$ cat src/rtl/usb_tx_pkt_arb.sv
// usb_tx_pkt_arb: packet-atomic round-robin arbiter merging NUM_CH byte
// streams onto one registered tx stream, truncating packets over MAX_PKT.
// Ports: USB_CLK/USB_RSTn (sync, active-low); in_valid/in_ready/in_byte/
// in_last per channel; tx_valid/tx_ready/tx_byte/tx_last/tx_ch merged out;
// busy (not idle); ovl_err (truncation pulse); pkt_cnt (per-channel count).
// Macro USB_ARB_PKT_CNT_EN enables the packet counters; otherwise pkt_cnt=0.
module usb_tx_pkt_arb #(
    parameter int NUM_CH  = 4,
    parameter int DATA_W  = 8,
    parameter int MAX_PKT = 64,
    parameter int CNT_W   = 16,
    localparam int CH_W   = $clog2(NUM_CH)
) (
    input  logic                      USB_CLK,
    input  logic                      USB_RSTn,
    input  logic [NUM_CH-1:0]         in_valid,
    output logic [NUM_CH-1:0]         in_ready,
    input  logic [NUM_CH*DATA_W-1:0]  in_byte,
    input  logic [NUM_CH-1:0]         in_last,
    output logic                      tx_valid,
    input  logic                      tx_ready,
    output logic [DATA_W-1:0]         tx_byte,
    output logic                      tx_last,
    output logic [CH_W-1:0]           tx_ch,
    output logic                      busy,
    output logic                      ovl_err,
    output logic [NUM_CH*CNT_W-1:0]   pkt_cnt
);

    localparam int BC_W = $clog2(MAX_PKT + 1);

    typedef enum logic [1:0] {
        IDLE,
        LOCK,
        DROP
    } state_t;

    state_t            state;
    state_t            state_nxt;
    logic [CH_W-1:0]   grant;
    logic [CH_W-1:0]   rr_ptr;
    logic [CH_W-1:0]   rr_sel;
    logic [CH_W-1:0]   rr_idx;
    logic [BC_W-1:0]   byte_cnt;
    logic              out_free;
    logic              g_last;
    logic              at_max;
    logic              lock_acc;
    logic              drop_acc;
    logic [DATA_W-1:0] ch_byte [NUM_CH];

    for (genvar g = 0; g < NUM_CH; g++) begin : g_split
        assign ch_byte[g] = in_byte[g*DATA_W +: DATA_W];
    end

    assign out_free = !tx_valid || tx_ready;
    assign g_last   = in_last[grant];
    assign at_max   = byte_cnt == BC_W'(MAX_PKT - 1);
    assign lock_acc = (state == LOCK) && in_valid[grant] && out_free;
    assign drop_acc = (state == DROP) && in_valid[grant];
    assign busy     = state != IDLE;

    // Search from rr_ptr+1 upward; walking down lets the nearest win.
    always_comb begin
        rr_sel = rr_ptr;
        rr_idx = '0;
        for (int i = NUM_CH; i >= 1; i--) begin
            rr_idx = CH_W'((int'(rr_ptr) + i) % NUM_CH);
            if (in_valid[rr_idx]) rr_sel = rr_idx;
        end
    end

    always_ff @(posedge USB_CLK) begin
        if (!USB_RSTn) state <= IDLE;
        else           state <= state_nxt;
    end

    always_comb begin
        state_nxt = state;
        in_ready  = '0;
        unique case (state)
            IDLE: begin
                if (|in_valid) state_nxt = LOCK;
            end
            LOCK: begin
                in_ready[grant] = out_free;
                if (lock_acc) begin
                    if (g_last)      state_nxt = IDLE;
                    else if (at_max) state_nxt = DROP;
                end
            end
            DROP: begin
                // Sink the overlength tail without waiting on tx.
                in_ready[grant] = 1'b1;
                if (drop_acc && g_last) state_nxt = IDLE;
            end
            default: state_nxt = IDLE;
        endcase
    end

    always_ff @(posedge USB_CLK) begin
        if (!USB_RSTn) begin
            grant    <= '0;
            rr_ptr   <= CH_W'(NUM_CH - 1);
            byte_cnt <= '0;
            tx_valid <= 1'b0;
            tx_byte  <= '0;
            tx_last  <= 1'b0;
            tx_ch    <= '0;
            ovl_err  <= 1'b0;
        end else begin
            ovl_err <= 1'b0;
            if (tx_ready) tx_valid <= 1'b0;
            if (state == IDLE && |in_valid) grant <= rr_sel;
            if (lock_acc) begin
                tx_valid <= 1'b1;
                tx_byte  <= ch_byte[grant];
                tx_ch    <= grant;
                tx_last  <= g_last || at_max;
                if (g_last) begin
                    byte_cnt <= '0;
                    rr_ptr   <= grant;
                end else if (at_max) begin
                    byte_cnt <= '0;
                    ovl_err  <= 1'b1;
                end else begin
                    byte_cnt <= byte_cnt + 1'b1;
                end
            end
            if (drop_acc && g_last) rr_ptr <= grant;
        end
    end

`ifdef USB_ARB_PKT_CNT_EN
    logic [CNT_W-1:0] cnt_q [NUM_CH];
    logic             pkt_end;

    // A truncated packet counts once, when its tail is sunk in DROP.
    assign pkt_end = (lock_acc || drop_acc) && g_last;

    always_ff @(posedge USB_CLK) begin
        if (!USB_RSTn) begin
            for (int g = 0; g < NUM_CH; g++) cnt_q[g] <= '0;
        end else if (pkt_end) begin
            cnt_q[grant] <= cnt_q[grant] + 1'b1;
        end
    end

    for (genvar g = 0; g < NUM_CH; g++) begin : g_cnt
        assign pkt_cnt[g*CNT_W +: CNT_W] = cnt_q[g];
    end
`else
    assign pkt_cnt = '0;
`endif

endmodule

$ cat config.mk
export PLATFORM = ihp-sg13g2
export DESIGN_NAME = usb_tx_pkt_arb
export DESIGN_NICKNAME = d
export VERILOG_FILES = /design/src/rtl/usb_tx_pkt_arb.sv
export SDC_FILE = /design/constraint.sdc
export NUM_CORES = 1
export LEC_CHECK = 0
export BUFFER_PORTS_ARGS = -buffer_cell sg13g2_buf_4
export CELL_PAD_IN_SITES_DETAIL_PLACEMENT = 2
export CELL_PAD_IN_SITES_GLOBAL_PLACEMENT = 2
export CORE_ASPECT_RATIO = 1.4
export CORE_UTILIZATION = 27
export DETAILED_ROUTE_END_ITERATION = 7
export GPL_TIMING_DRIVEN = 0
export HOLD_SLACK_MARGIN = 0.08
export PLACE_DENSITY_LB_ADDON = 0.05
export SLEW_MARGIN = 20
export SYNTH_ARGS = -nofsm -noshare
export SYNTH_HDL_FRONTEND = slang
export SYNTH_SLANG_ARGS = --single-unit
export TNS_END_PERCENT = 20
$ cat constraint.sdc
create_clock -name USB_CLK -period 1.8 [get_ports USB_CLK]
set_clock_uncertainty 0.1 [all_clocks]
set_input_delay 0.09 -clock USB_CLK [delete_from_list [all_inputs] [get_ports USB_CLK]]
set_output_delay 0.09 -clock USB_CLK [all_outputs]
set_load 0.02 [all_outputs]
==> out/qor.yml, run 1 <==
finish:
  final_nets: 440
  layout_common_cells: "80 x buf_1, 66 x buf_4, 64 x tielo"
  stdcell_area_um2: 4981
  layout_commonest_cell: "buf_1"
  diodes: 0
  seqCellArea_um2: 1274
  area_growth_pct: 50.66
  drive_gt1_share_pct: 17.63
  fillers: 869
  utilization_pct: 41.62
  multi_input_area_um2: 1399
clock_network:
  cts_tree: "done"
  cts_hold_buf: 1
  cts_made_buffers: 5
  root_buffer: "buf_4"
  htree_levels: 2
  cts_max_path_buffers: 2
  post_cts.repair.setup_buffers: 0
  cts_resized: 0
  clock_latency_ps: 200
  path_clk_slew_ps: 60
  clkSinkCount: 26
logic_synthesis:
  syn_area_per_cell_um2: 14.25
  synth_area_um2: 3306
  synth_warnings: 1
  syn_inst: 232
  ys_seq_area_share_pct: 38.53
  ys_seq_elements: 26
  ys_types: 27
placed_design:
  dpl.hpwl_mm: 8.276
  place.gp.congestion: 0.5352
  port-buffer-count: 60
  placedInstanceArea_um2: 4881
critical_path:
  critical_path.max_fanout: 8
  cp_cell_sequence: "buf_8 -> mux4_1 -> and3_1 -> buf_1 -> buf_2 -> buf_1 -> o21ai_1 -> nor2b_1"
  path_class: "flip-flop to flip-flop"
  cp_common_cell: "buf_1"
  regToRegStartpoint: "grant[0]$_SDFFE_PN0P_"
  crit_required_ps: 1780
  worstSetupEndpointType: "flip-flop"
  start_kind: "flip-flop"
  reg2reg_to: "state[0]$_SDFFE_PN0P_"
  crit_arrival_ps: 1560
  path_buf_inv: 4
  timing.reg2reg.setup_slack_ps: 220
  crit_family: "buffers and inverters"
  r2r_cells: 8
  critPathMaxStageDelay_ps: 240
  slowest_stage: "mux4_1"
power:
  finalPower_mw: 1.494
  vdd_drop_max_uv: 2924
  power_density_nw_per_um2: 300.0
  leakagePower_nw: 444.4
drt:
  wl_mm: 9.419
  wl_per_cell_um: 23.73
  drc_errors: 0
  via_per_inst: 4.244
  detail_route.first_pass.iterations: 4
  vias: 1685
  drt_iter0_drc: 35
  antenna_left: 0
floorplanning:
  initial_utilization_pct: 27.62
  tapCellCount: 0
  fp.dieArea_um2: 21320
  die_h_um: 165.9
  rows: 34
  core_um2: 11970
  die_x_um: 128.5
  ios: 125
timing:
  min_period_ps: 1580
  worst_hold_slack_ps: 84.65
  tns_ps: 0
  period_share_pct: 87.78
  relSlewSlack_pct: 88.22
  drv_fanout: 0
  hold_viol: 0
  tightest_slew_ps: 295.4
  rsz0062_at_grt: "no"
  max_freq_mhz: 632.9
  final-setup-viol-count: 0
  finalMaxSlewViolations: 0
hold_path:
  hp-start: "tx_ready"
  hold_path_class: "input pin to flip-flop"
  worstHoldPathCells: 3
  min_to: "tx_valid$_SDFFE_PN0P_"
run_status:
  status: "completed"
grt:
  grt_overflow: 0
  grt_util_all_layers_pct: 6.238
  grt_pass1_vias: 1946
  antenna_found_initial: 0
  grt_pass1_wl_mm: 14.58
  grt_max_degree: 9
run:
  cap_viol_max_count: 0
final cells by class:
| type | count | area share [%] |
|---|---|---|
| clock buffers | 5 | 1.457 |
| tie cells | 90 | 13.11 |
| flip-flops and latches | 26 | 25.57 |
| plain buffers | 76 | 11.66 |
| inverters | 7 | 0.7650 |
| repair buffers | 70 | 19.13 |
| clock inverters | 2 | 0.2186 |
| multi-input cells | 121 | 28.09 |
Yosys cell counts, drive strengths merged:
master  number  area share, %
nor3         9            2.5
dfrbpq      26             39
nand2       26            5.7
buf         76             18
or4          4            1.8
and4         2           0.88
tiehi        1           0.22
nand2b       4            1.1
and2         3           0.82
nor2b        6            1.6
and3         2           0.77
nor4         2           0.66
mux2         1           0.55
nand3b       3            1.2
or2          2           0.55
mux4        10             12
a21oi       21            5.8
inv          7            1.2
nand3        4            1.1
tielo        1           0.22
nand4        1           0.33
nor2         6            1.3
o21ai       14            3.8
a21o         1           0.38
power breakdown:
group | switching [mW] | internal (mW)
sequential | 0.0140 | 0.819
combinational | 0.220 | 0.198
clock | 0.135 | 0.106
total | 0.369 | 1.12
state kept, by name, summed over array words and instances (netlist names):
| register | cells |
|---|---|
| byte_cnt | 7 |
| grant | 2 |
| ovl_err | 1 |
| rr_ptr | 2 |
| state | 2 |
| tx_byte | 8 |
| tx_ch | 2 |
| tx_last | 1 |
| tx_valid | 1 |
per-stage QoR:
step / cells / worst slack (ps)
CTS: 397 / 183.9
finish: 397 / 219.9
global placement: 380 / 389.8
global route: 397 / 53.40
detailed placement: 389 / 206.6
floorplan: 320 / 622.3
worst max-delay path by stage:
stage	start	to	slack (ps)	cells past startpoint
after floorplan	grant[0]$_SDFFE_PN0P_	byte_cnt[4]$_SDFFE_PN0P_	620	6
after global placement	grant[0]$_SDFFE_PN0P_	state[0]$_SDFFE_PN0P_	390	7
after detailed placement	grant[0]$_SDFFE_PN0P_	state[0]$_SDFFE_PN0P_	210	8
after CTS	grant[0]$_SDFFE_PN0P_	state[0]$_SDFFE_PN0P_	180	8
after global routing	grant[0]$_SDFFE_PN0P_	state[0]$_SDFFE_PN0P_	50	8
final	grant[0]$_SDFFE_PN0P_	state[0]$_SDFFE_PN0P_	220	8
layer usage:
layer / wire [µm] / track usage, % / vias up / share of wire (%)
Metal1: - / - / 996 / -
Metal2: 6080 / 17.67 / 686 / 65
Metal3: 3311 / 8.157 / 3 / 35
Metal4: 27 / 0 / 0 / 0.29
Metal5: 0 / 0 / - / 0
worst reg2reg max path, stage delays in order (launching register included):
cell	delay [ps]
dfrbpq_1	190
buf_8	90
mux4_1	240
and3_1	140
buf_1	110
buf_2	110
buf_1	200
o21ai_1	170
nor2b_1	110
cells by family (layout without fill, tap and decap cells):
group	after synthesis	count (layout)	share of synthesized area (%)
other	2	90	0.4391
buffers and inverters	83	160	18.72
DFF	26	26	38.53
muxes	11	11	12.07
AOI/OAI and AO/OA	36	36	9.989
and+or+nand+nor	74	74	20.25
Note: power is estimated with default switching activity, not from simulation.
==> run 2: changes to the inputs <==
--- a/config.mk
+++ b/config.mk
@@ -10,10 +10,11 @@
 export CELL_PAD_IN_SITES_GLOBAL_PLACEMENT = 2
 export CORE_ASPECT_RATIO = 1.4
 export CORE_UTILIZATION = 27
+export CTS_CLUSTER_SIZE = 6
 export DETAILED_ROUTE_END_ITERATION = 7
 export GPL_TIMING_DRIVEN = 0
 export HOLD_SLACK_MARGIN = 0.08
-export PLACE_DENSITY_LB_ADDON = 0.05
+export PLACE_DENSITY_LB_ADDON = 0.1
 export SLEW_MARGIN = 20
 export SYNTH_ARGS = -nofsm -noshare
 export SYNTH_HDL_FRONTEND = slang
==> run 2 against run 1 <==
Critical path depth fell by 2. Clock power fell by 2%. Total power fell by 0.23%. Sequential power barely moved. Core utilization rose by 0.14 points. Count of clock-buffer cells in the layout did not move. Global-route usage did not move. Flip-flop and latch count did not move. Routed wire length rose by 1.1%. Maximum frequency rose by 2.5%. Combinational power barely moved. Sequential share of layout area fell by 0.084 points. Largest cell class unchanged. Largest power group unchanged. Highest routed layer unchanged.
==> out/qor.yml, run 2 (synthesis gave the netlist of run 1 again) <==
run_status:
  status: "completed"
clock_network:
  cts_made_buffers: 5
  path_clk_slew_ps: 50
  cts_resized: 0
  clock_latency_ps: 190
  cts_max_path_buffers: 2
  root_buffer: "buf_4"
  clkSinkCount: 26
  cts_tree: "done"
  post_cts.repair.setup_buffers: 0
  htree_levels: 2
power:
  leakagePower_nw: 440.4
  clkPwrFrac_pct: 15.8
  p_seq_share_pct: 56.0
  power_density_nw_per_um2: 298.3
  p_comb_share_pct: 28.2
  vdd_drop_max_uv: 2987
  p_switching_uw: 364.5
  p_int_mw: 1.126
  p_sw_share_pct: 24.45
grt:
  antenna_found_initial: 0
  grt_util_all_layers_pct: 6.238
  grt_overflow: 0
  grt_max_degree: 9
  grt_pass1_wl_mm: 14.42
  grt_pass1_vias: 1906
placed_design:
  port-buffer-count: 60
  place.gp.congestion: 0.5248
  placedInstanceArea_um2: 4881
  dpl.hpwl_mm: 8.408
  dpl.cell_count: 389
finish:
  top_register: "tx_byte"
  largest_registers: "tx_byte (8), byte_cnt (7)"
  drive_gt1_share_pct: 17.59
  stdcell_area_um2: 4997
  layout_commonest_cell: "buf_1"
  final_cells: 398
  final_nets: 441
  seqCellArea_um2: 1274
  largest_reg_flops: 8
  diodes: 0
  layout_common_cells: "80 x buf_1, 66 x buf_4, 64 x tielo"
  fillers: 876
  multi_input_area_um2: 1399
  area_growth_pct: 51.15
critical_path:
  cp_cell_sequence: "buf_2 -> buf_1 -> buf_1 -> inv_1 -> nor3_1 -> buf_4"
  start_kind: "flip-flop"
  crit_arrival_ps: 1350
  critPathMaxStageDelay_ps: 290
  cp_common_cell: "buf_1"
  path_class: "flip-flop to primary output"
  worstSetupEndpointType: "primary output"
  critical_path.max_fanout: 8
  slowest_stage: "buf_1"
  crit_required_ps: 1610
timing:
  finalMaxSlewViolations: 0
  hold_viol: 0
  period_share_pct: 85.62
  tightest_slew_ps: 320.3
  relSlewSlack_pct: 87.23
  tns_ps: 0
  min_period_ps: 1541
  worst_hold_slack_ps: 118.7
  drv_fanout: 0
  final-setup-viol-count: 0
  max_freq_mhz: 648.8
  rsz0062_at_grt: "no"
floorplanning:
  rows: 34
  ios: 125
  fp.dieArea_um2: 21320
  die_h_um: 165.9
  die_x_um: 128.5
  tapCellCount: 0
  core_um2: 11970
  initial_utilization_pct: 27.62
drt:
  vias: 1704
  drc_errors: 0
  wl_per_cell_um: 23.92
  drt_iter0_drc: 52
  via_per_inst: 4.281
  wl_mm: 9.521
  antenna_left: 0
  detail_route.first_pass.iterations: 5
run:
  cap_viol_max_count: 0
hold_path:
  hold_path_class: "input pin to flip-flop"
[run 2: final timing paths]
kind	from	endpoint	slack [ps]	cells after the start
max	grant[1]$_SDFFE_PN0P_	in_ready[3]	260	6
min	in_valid[2]	grant[1]$_SDFFE_PN0P_	120	4
max reg2reg	grant[0]$_SDFFE_PN0P_	state[0]$_SDFFE_PN0P_	260	8
min reg2reg	byte_cnt[6]$_SDFFE_PN0P_	ovl_err$_SDFF_PP0_	180	1
[run 2: worst max-delay path: cells and delay by family, from the launching register on]
kind | cells | cell delay, ps
and+or+nand+nor | 1 | 140
buffers and inverters | 5 | 840
DFF | 1 | 180
[run 2: power groups by stage]
stage / sequential (mW) / combinational [mW] / clock (mW)
2_1_floorplan: 0.853 / 0.257 / 0
3_3_place_gp: 0.845 / 0.402 / 0
3_5_place_dp: 0.846 / 0.415 / 0
4_1_cts: 0.834 / 0.418 / 0.247
5_1_grt: 0.837 / 0.464 / 0.267
6_report: 0.834 / 0.420 / 0.236
[run 2: layer usage]
layer / wire (µm) / track usage, % / part of all wire (%) / up-vias
Metal2: 6270 / 17.94 / 66 / 705
Metal1: - / - / - / 997
Metal4: 2 / 0 / 0.021 / 0
Metal3: 3248 / 7.934 / 34 / 2
Metal5: 0 / 0 / 0 / -
[run 2: area by class of cell]
class | instances | area share (%)
clock inverter | 2 | 0.2179
multi-input combinational | 121 | 28.00
tie | 90 | 13.07
sequential | 26 | 25.49
buffer | 76 | 11.62
clock buffer | 5 | 1.452
timing repair buffer | 71 | 19.39
inverter | 7 | 0.7625
[run 2: what timing repair did]
action | in CTS | in global routing
endpoints found under the setup margin | 0 | 0
hold endpoints to repair | 4 | 0
hold buffers | 2 | 0
[run 2: metrics by stage]
stage / setup slack [ps] / power (mW) / util [%]
after detailed placement: 223.8 / 1.261 / 40.78
after CTS: 184.8 / 1.500 / 41.75
after floorplan: 622.3 / 1.111 / -
after global placement: 385.0 / 1.247 / 40.24
after global routing: 48.27 / 1.568 / 41.75
final: 258.8 / 1.491 / 41.75
==> run 3: changes to the inputs <==
--- a/config.mk
+++ b/config.mk
@@ -12,7 +12,6 @@
 export CORE_UTILIZATION = 27
 export CTS_CLUSTER_SIZE = 6
 export DETAILED_ROUTE_END_ITERATION = 7
-export GPL_TIMING_DRIVEN = 0
 export HOLD_SLACK_MARGIN = 0.08
 export PLACE_DENSITY_LB_ADDON = 0.1
 export SLEW_MARGIN = 20
==> run 3 against run 2 <==
Critical path depth fell by 1. Core utilization decreased by 4.7 points. Die area stayed put. Cell count shrank 18%. Global-route usage shrank 0.56 points. Total power is 3.4% lower. Register-to-register slack improved by 70 ps. Clock power hardly changed. Sequential power rose by 1%. Flip-flop and latch count stayed put.
==> out/qor.yml, run 3 (synthesis gave the netlist of run 1 again) <==
floorplanning:
  die_h_um: 165.9
  die_x_um: 128.5
  ios: 125
  fp.dieArea_um2: 21320
  tapCellCount: 0
  initial_utilization_pct: 27.62
  core_um2: 11970
  rows: 34
grt:
  grt_util_all_layers_pct: 5.674
  grt_pass1_vias: 1718
  grt_max_degree: 9
  antenna_found_initial: 0
  grt_overflow: 0
  grt_pass1_wl_mm: 13.01
finish:
  largest_reg_flops: 8
  layout_commonest_cell: "buf_4"
  top_register: "tx_byte"
  drive_gt1_share_pct: 20.00
  area_growth_pct: 34.25
  layout_common_cells: "65 x buf_4, 64 x tielo, 26 x nand2_1, 26 x dfrbpq_1, 26 x tiehi"
  final_nets: 368
  largest_registers: "tx_byte (8), byte_cnt (7)"
  seqCellArea_um2: 1274
  diodes: 0
  utilization_pct: 37.08
  fillers: 872
  multi_input_area_um2: 1399
critical_path:
  worstSetupEndpointType: "flip-flop"
  crit_required_ps: 1770
  start_kind: "flip-flop"
  crit_arrival_ps: 1440
  path_class: "flip-flop to flip-flop"
  critical_path.max_fanout: 8
drt:
  vias: 1482
  via_per_inst: 4.560
  wl_per_cell_um: 26.93
  drt_iter0_drc: 45
  drc_errors: 0
  detail_route.first_pass.iterations: 4
  wl_mm: 8.753
  antenna_left: 0
clock_network:
  cts_max_path_buffers: 2
  root_buffer: "buf_4"
  cts_made_buffers: 5
  clock_latency_ps: 200
  post_cts.repair.setup_buffers: 0
  cts_resized: 0
  cts_hold_buf: 2
  path_clk_slew_ps: 60
  cts_tree: "done"
  clkSinkCount: 26
  htree_levels: 2
placed_design:
  dpl.hpwl_mm: 7.565
  place.gp.congestion: 0.5335
  port-buffer-count: 60
power:
  leakagePower_nw: 473.4
  power_density_nw_per_um2: 324.5
  vdd_drop_max_uv: 2754
timing:
  tns_ps: 0
  hold_viol: 0
  final-setup-viol-count: 0
  tightest_slew_ps: 322.1
  drv_fanout: 0
  finalMaxSlewViolations: 0
  period_share_pct: 81.71
  max_freq_mhz: 679.9
  min_period_ps: 1471
  relSlewSlack_pct: 87.15
  worst_hold_slack_ps: 120.7
  rsz0062_at_grt: "no"
run:
  cap_viol_max_count: 0
run_status:
  status: "completed"
hold_path:
  hold_path_class: "input pin to flip-flop"
[run 3: cell types whose count changed in the layout (fill, tap and decap cells not counted), sizes merged]
cell | previous run | this run
buf | 150 | 77
[run 3: critical path, cell delays in order (launching register included)]
cell and delay (ps):
dfrbpq_1 320, mux4_1 240, and3_1 230, buf_1 210, nand4_1 150, a21oi_1 90
[run 3: path summary, 6_finish.rpt]
check | from | end | slack [ps] | cells after the start
hold / removal | in_valid[2] | grant[1]$_SDFFE_PN0P_ | 120 | 4
hold reg to reg | byte_cnt[6]$_SDFFE_PN0P_ | ovl_err$_SDFF_PP0_ | 180 | 1
setup reg to reg | grant[0]$_SDFFE_PN0P_ | byte_cnt[1]$_SDFFE_PN0P_ | 330 | 5
setup / recovery | grant[0]$_SDFFE_PN0P_ | byte_cnt[1]$_SDFFE_PN0P_ | 330 | 5
[run 3: routing by layer]
metal	vias to the layer above	wire length, µm	global-route usage [%]	share of wire, %
Metal1	851	-	-	-
Metal2	623	5441	15.78	62
Metal3	8	3206	7.661	37
Metal4	0	105	0	1.2
Metal5	-	0	0	0
[run 3: area by class of cell]
| cell class | instances | area share (%) |
|---|---|---|
| clock inverters | 2 | 0.2453 |
| flip-flops and latches | 26 | 28.70 |
| inverters | 7 | 0.8585 |
| multi-input cells | 121 | 31.52 |
| repair buffers | 74 | 22.32 |
| clock buffers | 5 | 1.635 |
| tie cells | 90 | 14.72 |
[run 3: power by group]
group	total, mW	switching [mW]	internal (mW)
sequential	0.843	0.0231	0.820
combinational	0.361	0.196	0.165
clock	0.237	0.130	0.106
[run 3: through the flow]
step	cells	power [mW]	area [µm²]	setup WS (ps)
5_1_grt	325	1.514	4438	206.6
3_3_place_gp	316	1.209	4322	363.9
2_1_floorplan	320	1.111	3945	622.3
6_report	325	1.440	4438	329.3
4_1_cts	325	1.451	4438	301.0
3_5_place_dp	316	1.211	4322	331.0
